**src/rtl/pipe_pkg.sv**
```systemverilog
// Shared definitions for the elastic pipeline stages: occupancy states,
// default ID/EX widths and control-field bit positions.
package pipe_pkg;

    typedef enum logic [1:0] {
        EMPTY = 2'd0,
        ONE   = 2'd1,
        TWO   = 2'd2
    } state_t;

    localparam int ID_EX_CTRL_W = 14;
    localparam int ID_EX_DATA_W = 175;

    // ID/EX control field layout, LSB first
    localparam int CTRL_REG_WRITE_BIT  = 0;
    localparam int CTRL_MEM_WRITE_BIT  = 1;
    localparam int CTRL_ALU_CTRL_LSB   = 2;
    localparam int CTRL_ALU_CTRL_W     = 5;
    localparam int CTRL_BRANCH_BIT     = 7;
    localparam int CTRL_JUMP_BIT       = 8;
    localparam int CTRL_ALU_SRC_BIT    = 9;
    localparam int CTRL_RESULT_SRC_LSB = 10;
    localparam int CTRL_RESULT_SRC_W   = 3;
    localparam int CTRL_LUI_BIT        = 13;

endpackage

```
**src/rtl/pipe_stage_skid.sv**
```systemverilog
// Elastic valid/ready pipeline stage with flush and an optional two-entry
// skid buffer that keeps in_ready registered without losing throughput.
module pipe_stage_skid
    import pipe_pkg::*;
#(
    parameter int CTRL_W = ID_EX_CTRL_W,
    parameter int DATA_W = ID_EX_DATA_W,
    parameter bit SKID   = 1'b1
) (
    input  logic              clk,
    input  logic              rst,
    input  logic              flush,
    input  logic              in_valid,
    output logic              in_ready,
    input  logic [CTRL_W-1:0] in_ctrl,
    input  logic [DATA_W-1:0] in_data,
    output logic              out_valid,
    input  logic              out_ready,
    output logic [CTRL_W-1:0] out_ctrl,
    output logic [DATA_W-1:0] out_data,
    output logic [1:0]        count
);

    state_t state, state_nxt;

    logic [CTRL_W-1:0] main_ctrl, skid_ctrl;
    logic [DATA_W-1:0] main_data, skid_data;

    logic accept, emit;
    logic load_main_in, load_main_skid, load_skid;

    assign out_valid = (state != EMPTY);
    assign accept    = in_valid & in_ready;
    assign emit      = out_valid & out_ready;

    always_comb begin
        state_nxt      = state;
        load_main_in   = 1'b0;
        load_main_skid = 1'b0;
        load_skid      = 1'b0;
        if (flush) begin
            state_nxt = EMPTY;
        end else begin
            case (state)
                EMPTY: begin
                    if (accept) begin
                        state_nxt    = ONE;
                        load_main_in = 1'b1;
                    end
                end
                ONE: begin
                    if (accept && emit) begin
                        load_main_in = 1'b1;
                    end else if (accept) begin
                        state_nxt = TWO;
                        load_skid = 1'b1;
                    end else if (emit) begin
                        state_nxt = EMPTY;
                    end
                end
                TWO: begin
                    // in_ready is low here, so only the drain can happen
                    if (emit) begin
                        state_nxt      = ONE;
                        load_main_skid = 1'b1;
                    end
                end
                default: state_nxt = EMPTY;
            endcase
        end
    end

    always_ff @(posedge clk) begin
        if (!rst) begin
            state     <= EMPTY;
            main_ctrl <= '0;
            main_data <= '0;
        end else begin
            state <= state_nxt;
            if (load_main_in) begin
                main_ctrl <= in_ctrl;
                main_data <= in_data;
            end else if (load_main_skid) begin
                main_ctrl <= skid_ctrl;
                main_data <= skid_data;
            end
        end
    end

    // Gating here keeps bubbles harmless even when main_ctrl still holds stale bits
    assign out_ctrl = out_valid ? main_ctrl : '0;
    assign out_data = main_data;
    assign count    = state;

    generate
        if (SKID) begin : g_skid
            logic ready_q;

            always_ff @(posedge clk) begin
                if (!rst) begin
                    ready_q <= 1'b1;
                end else begin
                    ready_q <= (state_nxt != TWO);
                end
            end

            always_ff @(posedge clk) begin
                if (load_skid) begin
                    skid_ctrl <= in_ctrl;
                    skid_data <= in_data;
                end
            end

            assign in_ready = ready_q;
        end else begin : g_noskid
            logic unused_skid;

            assign skid_ctrl   = '0;
            assign skid_data   = '0;
            assign in_ready    = !out_valid | out_ready;
            assign unused_skid = load_skid;
        end
    endgenerate

endmodule

```
**config.mk**
```make
export PLATFORM = ihp-sg13g2
export DESIGN_NAME = pipe_stage_skid
export DESIGN_NICKNAME = d
export VERILOG_FILES = /design/src/rtl/pipe_pkg.sv /design/src/rtl/pipe_stage_skid.sv
export SDC_FILE = /design/constraint.sdc
export NUM_CORES = 1
export LEC_CHECK = 0
export ABC_AREA = 0
export BUFFER_PORTS_ARGS = -buffer_cell sg13g2_buf_2
export CAP_MARGIN = 20
export CORE_MARGIN = 20
export CORE_UTILIZATION = 60
export CTS_BUF_LIST = sg13g2_buf_4 sg13g2_buf_8
export DETAILED_ROUTE_END_ITERATION = 12
export PLACE_DENSITY_LB_ADDON = 0.05
export SYNTH_ARGS = -nofsm -noshare
export SYNTH_HDL_FRONTEND = slang
export SYNTH_SLANG_ARGS = --single-unit
```
**constraint.sdc**
```tcl
create_clock -name clk -period 2 [get_ports clk]
set_input_delay 0.2 -clock clk [delete_from_list [all_inputs] [get_ports clk]]
set_output_delay 0.2 -clock clk [all_outputs]
set_load 0.01 [all_outputs]
```
==> reports/qor.txt, run 1 <==
antenna diode count -> 0
summed negative setup slack over all endpoints -> 0 ns
Post CTS Setup Buffer Count -> 0
count of unresolved DRC violations after routing -> 0
internal cell power -> 14600 uW
critical-path cell with the highest stage delay -> sg13g2_nor4_2
final wirelength -> 66900 um
maximum capacitance violations -> 0
distinct cell type count after synthesis -> 23
number of cells traversed by the worst hold path -> 2
cells traversed along the worst timing path -> nand2_2 > nor4_2 > buf_4 > buf_2 > buf_2 > buf_1 > a21oi_1 > a21oi_1
std cell rows -> 59
cell area after synthesis -> 0.0313 sq mm
average routed wire per standard cell -> 27.8 um
pwr/cell area -> 458 mW/mm^2
path category of the worst min-delay check -> input port to flip-flop
remaining global-route overflow -> 0
detailed-router iteration count before antenna repair -> 5
kind of start point of the critical path -> flip-flop
insertion delay of the later-clocked pin in the worst-skew pair -> 0.29 ns
number of buffers created by CTS -> 57
Worst Setup Path Type -> flip-flop to flip-flop
slew at the pin closest to its max-slew limit -> 0.373 ns
area leader, netlist -> sg13g2_dfrbpq_1
global placement routability congestion -> 0.594
Net Sw Frac -> 0.165
R2R Path End -> out_data[28]
largest cells by area after synthesis -> sg13g2_dfrbpq_1, sg13g2_mux2_1, sg13g2_a21oi_1
clock skew after layout -> 0.00704 ns
kind of end point of the critical path -> flip-flop
portion of total power attributed to sequential cells -> 0.691
setup violation total in the final timing report -> 0
worst reg-to-reg setup slack -> 0.49 ns
required time of the critical path -> 2.17 ns
count of routing violations after the opening detailed-route iteration -> 681
post-route standard cell area excluding fillers -> 0.0383 sq mm
global-route wire length before repair -> 101000 um
cts-stage hold buffer count -> 0
antenna violations before repair -> 0
most common cell in the synthesized netlist -> sg13g2_dfrbpq_1
relative contribution of the clock network to total power -> 0.225
Gates resized, CTS repair -> 0
share of final-layout standard cells stronger than drive strength 1 -> 0.199
Final ANT Viol Nets -> 0
DR vias -> 13148
area added between synthesis and finish -> 22.4%
count of port buffers added during placement -> 386
TritonCTS clock tree -> built
tap cells -> 0
critical register-to-register path startpoint -> in_ready
Achievable Freq -> 663 MHz
H-tree depth -> 3
RSZ-0062 raised after global routing -> no
#FFs+latches synth -> 381
post-synthesis average cell area -> 20.9 sq um
fraction of power consumed by combinational cells -> 0.084
floorplan die width -> 268 um
Critical Path Max Stage Delay -> 0.25 ns
Final Slew Violations -> 0
run status -> finished clean
top cell types by occurrence after synthesis -> sg13g2_dfrbpq_1, sg13g2_a21oi_1, sg13g2_mux2_1
Period Utilization, post-route -> 0.754
Peak supply drop -> 8530 uV
maximum clock path buffer count -> 3
dominant synthesized flop cell -> sg13g2_dfrbpq_1
total number of yosys warnings -> 1
placeable core region -> 0.0508 sq mm
Final #Nets -> 2598
number of max-fanout violations in the final report -> 0
DIE AREA -> 0.0720 sq mm
clk sink count -> 381
number of cells traversed by the worst register-to-register path -> 8
hold path startpoint -> out_ready
post-route minimum period -> 1.51 ns
number of top-level design ports -> 387
detail-routed via count per cell -> 5.47
endpoint of the worst hold-timing path -> count[1]
worst-case headroom to the max-slew limit -> 0.851
Placed Instance Area -> 0.0369 sq mm
Clock Root Buffer -> sg13g2_buf_8
proportion of synthesized chip area in sequential cells -> 0.597
via count of the first global-routing pass -> 14215
Clk pin slew, worst setup/hold paths -> 0.03 ns
cell leakage power -> 1.01 uW
post-synthesis cell count -> 1495
area share of the leading cell type in the synthesized netlist -> 0.597
critical path data arrival time -> 1.67 ns
HPWL after DPL -> 54700 um
largest net degree at the start of global routing -> 9
overall die height -> 268 um
combined global-route utilization of all metal layers -> 0.119
initial core utilization -> 0.615
NetSw -> 2900 uW
largest driver fanout on the critical path -> 8
total count of hold-check failures in the final report -> 0
worst max-delay path: cells and delay by family (launching register included):
family                 cells  cell delay (ns)
AOI/OAI and AO/OA          2             0.17
buffers and inverters      4             0.66
DFF                        1             0.20
and+or+nand+nor            2             0.36
power groups by stage:
stage	registers (uW)	logic [uW]	clock network (uW)
finish	12100	1480	3950
CTS	12100	1470	3970
global placement	12200	1410	0
global route	12200	1630	4230
detailed placement	12200	1450	0
floorplan	12100	893	0
registers in the layout (all words and copies together) (netlist names):
register,cells
out_data,175
skid_data,175
main_ctrl,14
skid_ctrl,14
count,2
in_ready,1
through the flow:
stage | hold slack, ns | cells | setup WS [ns] | util | power, uW
final | 0.0869 | 2403 | 0.492 | 0.753 | 17500
after global routing | 0.0536 | 2403 | 0.338 | 0.753 | 18100
after CTS | 0.0603 | 2403 | 0.484 | 0.753 | 17600
after detailed placement | 0.280 | 2345 | 0.428 | 0.726 | 13700
after global placement | 0.275 | 2345 | 0.482 | 0.726 | 13600
after floorplan | 0.259 | 1875 | 0.865 | - | 13000
routing by layer:
layer | routed length, um | vias up | global-route usage
Metal1 | - | 6999 | -
Metal2 | 35100 | 5879 | 0.292
Metal3 | 29900 | 270 | 0.192
Metal4 | 1950 | 0 | 0.00262
Metal5 | 0 | - | 0
logic make-up after synthesis:
logic type      after synthesis  share of synthesized area
compound gates              569                      0.165
flops                       381                      0.597
simple gates                218                     0.0529
mux                         191                      0.111
buf+inv                     135                     0.0739
other cells                   1                   0.000232
how the worst max path moves through the flow:
stage                         from       endpoint  slack (ns)  cells past startpoint
after floorplan           count[0]   skid_ctrl[0]        0.86                      7
after global placement    in_valid  out_data[138]        0.48                      8
after detailed placement  in_valid  out_data[101]        0.43                      8
after CTS                 count[1]    out_ctrl[5]        0.48                      4
after global routing      count[1]  out_data[142]        0.34                      7
final                     in_ready   out_data[28]        0.49                      8
cells in the final DEF (no fill, tap or decap):
cell type,n
sg13g2_buf_4,4
sg13g2_nand2_1,190
sg13g2_dfrbpq_1,381
sg13g2_or4_1,1
sg13g2_or3_1,1
sg13g2_a22oi_1,1
sg13g2_tiehi,381
sg13g2_buf_2,409
sg13g2_nor4_2,1
sg13g2_buf_8,60
sg13g2_nand2b_1,1
sg13g2_mux2_1,191
sg13g2_o21ai_1,190
sg13g2_nor2b_2,1
sg13g2_nor3_1,1
sg13g2_a21oi_1,378
sg13g2_inv_1,6
sg13g2_nor2_1,5
sg13g2_and3_2,1
sg13g2_nor2b_1,15
sg13g2_buf_1,184
sg13g2_nand2_2,1
cell type report:
| class | instances | area, sq um |
|---|---|---|
| Multi-Input combinational cell | 978 | 10300 |
| Clock buffer | 58 | 1370 |
| Tie cell | 381 | 2770 |
| Sequential cell | 381 | 18700 |
| Fill cell | 2253 | 12600 |
| Timing Repair Buffer | 599 | 5150 |
| Inverter | 6 | 32.7 |
Power figures use the tool's default switching activity.
==> run 2, diff against run 1 <==
ABC_AREA = 1   (was 0)
CORE_UTILIZATION = 58   (was 60)
clock period = 1.4 ns   (was 2 ns; I/O delays follow)
==> run 2 against run 1 <==
Compared with the run above:
- worst setup slack worse by 0.37 ns
- sequential share of layout area down 7.1 points
- worst hold slack worse by 0.052 ns
- register-to-register slack worse by 0.37 ns
- critical path depth up 1
- flip-flop and latch count unchanged
- synthesized cell count up 54%
- non-clock buffer count up 96
- highest routed layer unchanged
==> reports/qor.txt, run 2 <==
clock skew after layout -> 0.00748 ns
final wirelength -> 75000 um
kind of start point of the critical path -> flip-flop
area leader, netlist -> sg13g2_dfrbpq_1
sum of routed wire segments on Metal2 -> 40900 um
H-tree depth -> 3
Critical Path Max Stage Delay -> 0.22 ns
area added between synthesis and finish -> 19.1%
antenna diode count -> 0
maximum clock path buffer count -> 3
Clk pin slew, worst setup/hold paths -> 0.03 ns
Final ANT Viol Nets -> 0
Achievable Freq -> 781 MHz
Final Util -> 0.706
CP most frequent cell -> sg13g2_buf_1
critical path endpoint -> out_data[139]
setup violation total in the final timing report -> 0
Period Utilization, post-route -> 0.915
Metal4 routed WL -> 1900 um
Placed Instance Area -> 0.0432 sq mm
post-route minimum period -> 1.28 ns
detailed-router iteration count before antenna repair -> 5
critical register-to-register path startpoint -> count[1]
tap cells -> 0
Peak supply drop -> 26600 uV
total count of hold-check failures in the final report -> 0
total number of yosys warnings -> 1
Worst Setup Path Type -> flip-flop to flip-flop
#FFs+latches synth -> 381
initial core utilization -> 0.593
cell area after synthesis -> 0.0376 sq mm
pwr/cell area -> 570 mW/mm^2
overall die height -> 295 um
most frequent cells in the layout -> sg13g2_buf_2, sg13g2_tiehi, sg13g2_nand2_1, sg13g2_dfrbpq_1, sg13g2_nor2_1
R2R Path End -> out_data[139]
beginning of the critical path -> count[1]
largest cells by area after synthesis -> sg13g2_dfrbpq_1, sg13g2_nand2_1, sg13g2_nor2_1
proportion of synthesized chip area in sequential cells -> 0.496
required time of the critical path -> 1.57 ns
number of top-level design ports -> 387
detail-routed via count per cell -> 5.09
worst-case headroom to the max-slew limit -> 0.902
number of buffers created by CTS -> 57
critical-path cell with the highest stage delay -> sg13g2_dfrbpq_2
largest driver fanout on the critical path -> 8
largest net degree at the start of global routing -> 9
critical path data arrival time -> 1.46 ns
number of cells traversed by the worst register-to-register path -> 9
kind of end point of the critical path -> flip-flop
placeable core region -> 0.0635 sq mm
insertion delay of the later-clocked pin in the worst-skew pair -> 0.30 ns
fill count -> 3130
worst reg-to-reg setup slack -> 0.12 ns
area share of the leading cell type in the synthesized netlist -> 0.496
remaining global-route overflow -> 0
dominant synthesized flop cell -> sg13g2_dfrbpq_1
global placement routability congestion -> 0.557
most frequent standard cell in the layout excluding fill and tap cells -> sg13g2_buf_2
TritonCTS clock tree -> built
share of final-layout standard cells stronger than drive strength 1 -> 0.238
amount of wire on Metal3 after detailed routing -> 32300 um
path category of the worst min-delay check -> input port to flip-flop
post-synthesis cell count -> 2309
count of port buffers added during placement -> 386
DIE AREA -> 0.0868 sq mm
HPWL after DPL -> 61300 um
std cell rows -> 66
cells traversed along the worst timing path -> inv_2 > nor2_2 > nand2_2 > buf_4 > buf_1 > buf_1 > nand3b_1 > nand2_1 > nor2_1
cell leakage power -> 1.42 uW
combined global-route utilization of all metal layers -> 0.110
floorplan die width -> 295 um
top cell types by occurrence after synthesis -> sg13g2_dfrbpq_1, sg13g2_nand2_1, sg13g2_nor2_1
slew at the pin closest to its max-slew limit -> 0.245 ns
number of max-fanout violations in the final report -> 0
count of routing violations after the opening detailed-route iteration -> 933
average routed wire per standard cell -> 22.9 um
via count of the first global-routing pass -> 17047
count of unresolved DRC violations after routing -> 0
Final Slew Violations -> 0
post-route standard cell area excluding fillers -> 0.0448 sq mm
global-route wire length before repair -> 114000 um
maximum capacitance violations -> 0
Final #Nets -> 3465
post-synthesis average cell area -> 16.3 sq um
clk sink count -> 381
run status -> finished clean
DR vias -> 16639
Clock Root Buffer -> sg13g2_buf_8
distinct cell type count after synthesis -> 23
summed negative setup slack over all endpoints -> 0 ns
antenna violations before repair -> 0
run 2: changes by cell type after synthesis, moves of 78 or more:
cell             before  now
sg13g2_nand2_1      190  381
sg13g2_nand3b_1       0  174
sg13g2_a21oi_2        0  109
sg13g2_inv_1          6  207
sg13g2_mux2_1       191    0
sg13g2_nor2_1         5  376
sg13g2_a21oi_1      378   82
sg13g2_nand2b_2       0  109
sg13g2_nand2b_1       1   79
run 2: how the worst min path moves through the flow:
stage | from | to | slack (ns) | cells after the start
after floorplan | in_ctrl[0] | skid_ctrl[0] | 0.26 | 2
after global placement | skid_data[126] | skid_data[126] | 0.27 | 2
after detailed placement | skid_data[127] | skid_data[127] | 0.28 | 2
after CTS | in_data[139] | skid_data[139] | 0.00008 | 3
after global routing | in_data[144] | skid_data[144] | 0.0002 | 3
final | in_data[1] | skid_data[1] | 0.04 | 3
run 2: cell families (layout without fill, tap and decap cells):
family          after synthesis  after routing  share of synthesized area
simple gates               1163           1163                      0.278
buf+inv                     383            964                      0.118
compound gates              381            381                      0.108
flops                       381            381                      0.496
other cells                   1            381                   0.000193
run 2: critical path, delay by kind of cell (launching register included):
| kind | cells | cell delay (ns) |
|---|---|---|
| buf+inv | 4 | 0.53 |
| flops | 1 | 0.22 |
| simple gates | 5 | 0.40 |
run 2: timing repair:
item,4_1_cts,5_1_grt
endpoints found under the setup margin,5,157
setup buffers,0,5
hold buffers,4,6
gates resized for setup,2,5
pin swaps,0,1
hold endpoints to repair,4,6
run 2: per-layer routing:
layer	GRT usage	up-vias	share of wire
Metal1	-	9124	-
Metal2	0.271	7257	0.54
Metal3	0.173	258	0.43
Metal4	0.00352	0	0.025
Metal5	0	-	0
run 2: power breakdown:
| part | total [uW] | switching [uW] | internal [uW] |
|---|---|---|---|
| registers | 16900 | 429 | 16500 |
| clock network | 5720 | 2660 | 3050 |
| logic | 2890 | 1330 | 1550 |
| total | 25500 | 4420 | 21100 |
run 2: layout make-up:
type                    instances  area (sq um)  area share
clock buffers                  58          1370      0.0305
flip-flops and latches        381         18700       0.417
repair buffers                695          6350       0.142
multi-input cells            1544         14500       0.324
tie cells                     381          2770      0.0617
inverters                     211          1160      0.0259
run 2: stage by stage:
stage,hold WS [ns],std cells,total power [uW],setup WS (ns)
6_report,0.0354,3270,25500,0.119
4_1_cts,0.0000829,3259,25600,0.00315
2_1_floorplan,0.262,2689,19100,0.341
3_3_place_gp,0.275,3195,19800,0.0808
5_1_grt,0.000174,3270,26400,-0.00873
3_5_place_dp,0.279,3197,19900,-0.0708
==> run 3, diff against run 2 <==
CORE_UTILIZATION = 35   (was 58)
GPL_ROUTABILITY_DRIVEN = 1   (was unset)
==> run 3 against run 2 <==
Compared with the run above:
- clock skew increased by 0.0037 ns
- clock power rose by 2%
- global-route usage fell by 3.1 points
- first-iteration DRC count decreased by 44%
- total power is 1.4% higher
- utilization shrank 26 points
- die area up 56%
- fmax fell by 0.89%
- via count is 0.94% higher
- final cell count up 4.8%
- non-clock buffer count is 156 higher
- combinational power is 8.7% higher
- largest power group unchanged
==> reports/qor.txt, run 3 (synthesis gave the netlist of run 2 again) <==
number of top-level design ports -> 387
clock skew after layout -> 0.0112 ns
endpoint of the worst hold-timing path -> skid_data[36]
kind of end point of the critical path -> flip-flop
std cell rows -> 86
cells traversed along the worst timing path -> nand2_2 > inv_1 > nand3_1 > buf_4 > buf_4 > buf_4 > buf_4 > buf_1 > nor2_1 > a21oi_2 > nor2_1
worst-case headroom to the max-slew limit -> 0.904
area added between synthesis and finish -> 25.8%
Critical Path Max Stage Delay -> 0.21 ns
via count of the first global-routing pass -> 18026
cell leakage power -> 3.94 uW
count of routing violations after the opening detailed-route iteration -> 524
antenna diode count -> 0
number of buffers created by CTS -> 57
required time of the critical path -> 1.60 ns
critical-path cell with the highest stage delay -> sg13g2_dfrbpq_1
number of max-fanout violations in the final report -> 0
slew at the pin closest to its max-slew limit -> 0.240 ns
global-route wire length before repair -> 125000 um
insertion delay of the later-clocked pin in the worst-skew pair -> 0.32 ns
Final Slew Violations -> 0
setup violation total in the final timing report -> 0
DR vias -> 16795
path category of the worst min-delay check -> input port to flip-flop
remaining global-route overflow -> 0
overall die height -> 368 um
number of cells traversed by the worst register-to-register path -> 11
internal cell power -> 21300 uW
largest net degree at the start of global routing -> 9
run status -> finished clean
portion of total power attributed to sequential cells -> 0.654
antenna violations before repair -> 0
placeable core region -> 0.106 sq mm
critical register-to-register path startpoint -> in_ready
critical path data arrival time -> 1.49 ns
most frequent cells in the layout -> sg13g2_buf_2, sg13g2_nand2_1, sg13g2_tiehi, sg13g2_dfrbpq_1, sg13g2_nor2_1
CP most frequent cell -> sg13g2_buf_4
Peak supply drop -> 17000 uV
most frequent standard cell in the layout excluding fill and tap cells -> sg13g2_buf_2
global placement routability congestion -> 0.565
Clk pin slew, worst setup/hold paths -> 0.03 ns
final wirelength -> 83000 um
average routed wire per standard cell -> 24.2 um
count of unresolved DRC violations after routing -> 0
number of cells traversed by the worst hold path -> 3
relative contribution of the clock network to total power -> 0.225
maximum capacitance violations -> 0
Final ANT Viol Nets -> 0
HPWL after DPL -> 66700 um
largest driver fanout on the critical path -> 8
floorplan die width -> 368 um
DIE AREA -> 0.135 sq mm
Final #Nets -> 3621
Period Utilization, post-route -> 0.923
Achievable Freq -> 774 MHz
detailed-router iteration count before antenna repair -> 4
fraction of power consumed by combinational cells -> 0.121
worst reg-to-reg setup slack -> 0.11 ns
H-tree depth -> 3
combined global-route utilization of all metal layers -> 0.0786
count of port buffers added during placement -> 386
detail-routed via count per cell -> 4.90
hold path startpoint -> in_data[36]
Final Power -> 25900 uW
Net Sw Frac -> 0.177
R2R Path End -> out_data[72]
maximum clock path buffer count -> 3
Final Util -> 0.445
share of final-layout standard cells stronger than drive strength 1 -> 0.236
Worst Setup Path Type -> flip-flop to flip-flop
clk sink count -> 381
post-route minimum period -> 1.29 ns
tap cells -> 0
NetSw -> 4580 uW
initial core utilization -> 0.353
total count of hold-check failures in the final report -> 0
pwr/cell area -> 547 mW/mm^2
kind of start point of the critical path -> flip-flop
TritonCTS clock tree -> built
Clock Root Buffer -> sg13g2_buf_8
-- run 3: cell types whose count changed in the layout (fill, tap and decap cells not counted) --
cell	delta
sg13g2_buf_1	-19
sg13g2_buf_2	+20
sg13g2_buf_4	+16
sg13g2_buf_8	-6
sg13g2_dlygate4sd3_1	+144
sg13g2_inv_1	+3
sg13g2_nand2_1	+1
sg13g2_nand2_2	-1
-- run 3: worst max path at each step --
stage | from | to | slack, ns | depth (start not counted)
after detailed placement | count[1] | out_data[100] | 0.05 | 9
after global routing | in_ready | out_data[147] | -0.02 | 11
after CTS | count[1] | out_data[100] | 0.03 | 9
after global placement | in_valid | out_data[139] | 0.03 | 11
after floorplan | count[1] | out_data[124] | 0.34 | 11
final | in_ready | out_data[72] | 0.11 | 11
-- run 3: area by class of cell --
class	instances	area, sq um
Fill cell	6610	59100
Sequential cell	381	18700
Multi-Input combinational cell	1544	14500
Timing Repair Buffer	851	8860
Tie cell	381	2770
Clock buffer	57	1340
Inverter	211	1160
Clock inverter	3	16.3
-- run 3: what timing repair did --
action                                 4_1_cts  5_1_grt
setup buffers                                0        1
setup endpoints to repair                    1      135
endpoints found under the hold margin      144       10
hold buffers                               144       10
pin swaps                                    0        1
gates resized for setup                      1       20
-- run 3: per-layer routing --
metal | vias up | GRT usage | wire [um]
Metal5 | - | 0 | 3
Metal4 | 2 | 0 | 878
Metal3 | 99 | 0.134 | 38600
Metal2 | 7264 | 0.185 | 43600
Metal1 | 9430 | - | -
-- run 3: critical path: cells and delay by family (launching register included) --
| kind | cells | cell delay, ns |
|---|---|---|
| buffers and inverters | 6 | 0.58 |
| AND/OR/NAND/NOR | 4 | 0.35 |
| AO/OA/AOI/OAI | 1 | 0.04 |
| flip-flops | 1 | 0.21 |
-- run 3: stage by stage --
stage	cell area [sq um]	cells	setup TNS [ns]	setup WS, ns	hold WS, ns
6_report	47300	3428	0	0.108	0.0500
5_1_grt	47300	3428	-0.433	-0.0242	0.000804
3_5_place_dp	43400	3213	0	0.0474	0.279
4_1_cts	47100	3417	0	0.0312	0.000229
3_3_place_gp	43400	3213	0	0.0347	0.276
2_1_floorplan	40400	2689	0	0.341	0.262
-- run 3: power groups by stage --
stage	clock network [uW]	registers (uW)	logic, uW
6_report	5820	16900	3140
5_1_grt	6420	17000	3490
4_1_cts	6010	16900	3140
3_5_place_dp	0	17100	2880
3_3_place_gp	0	17100	2850
2_1_floorplan	0	17000	2080
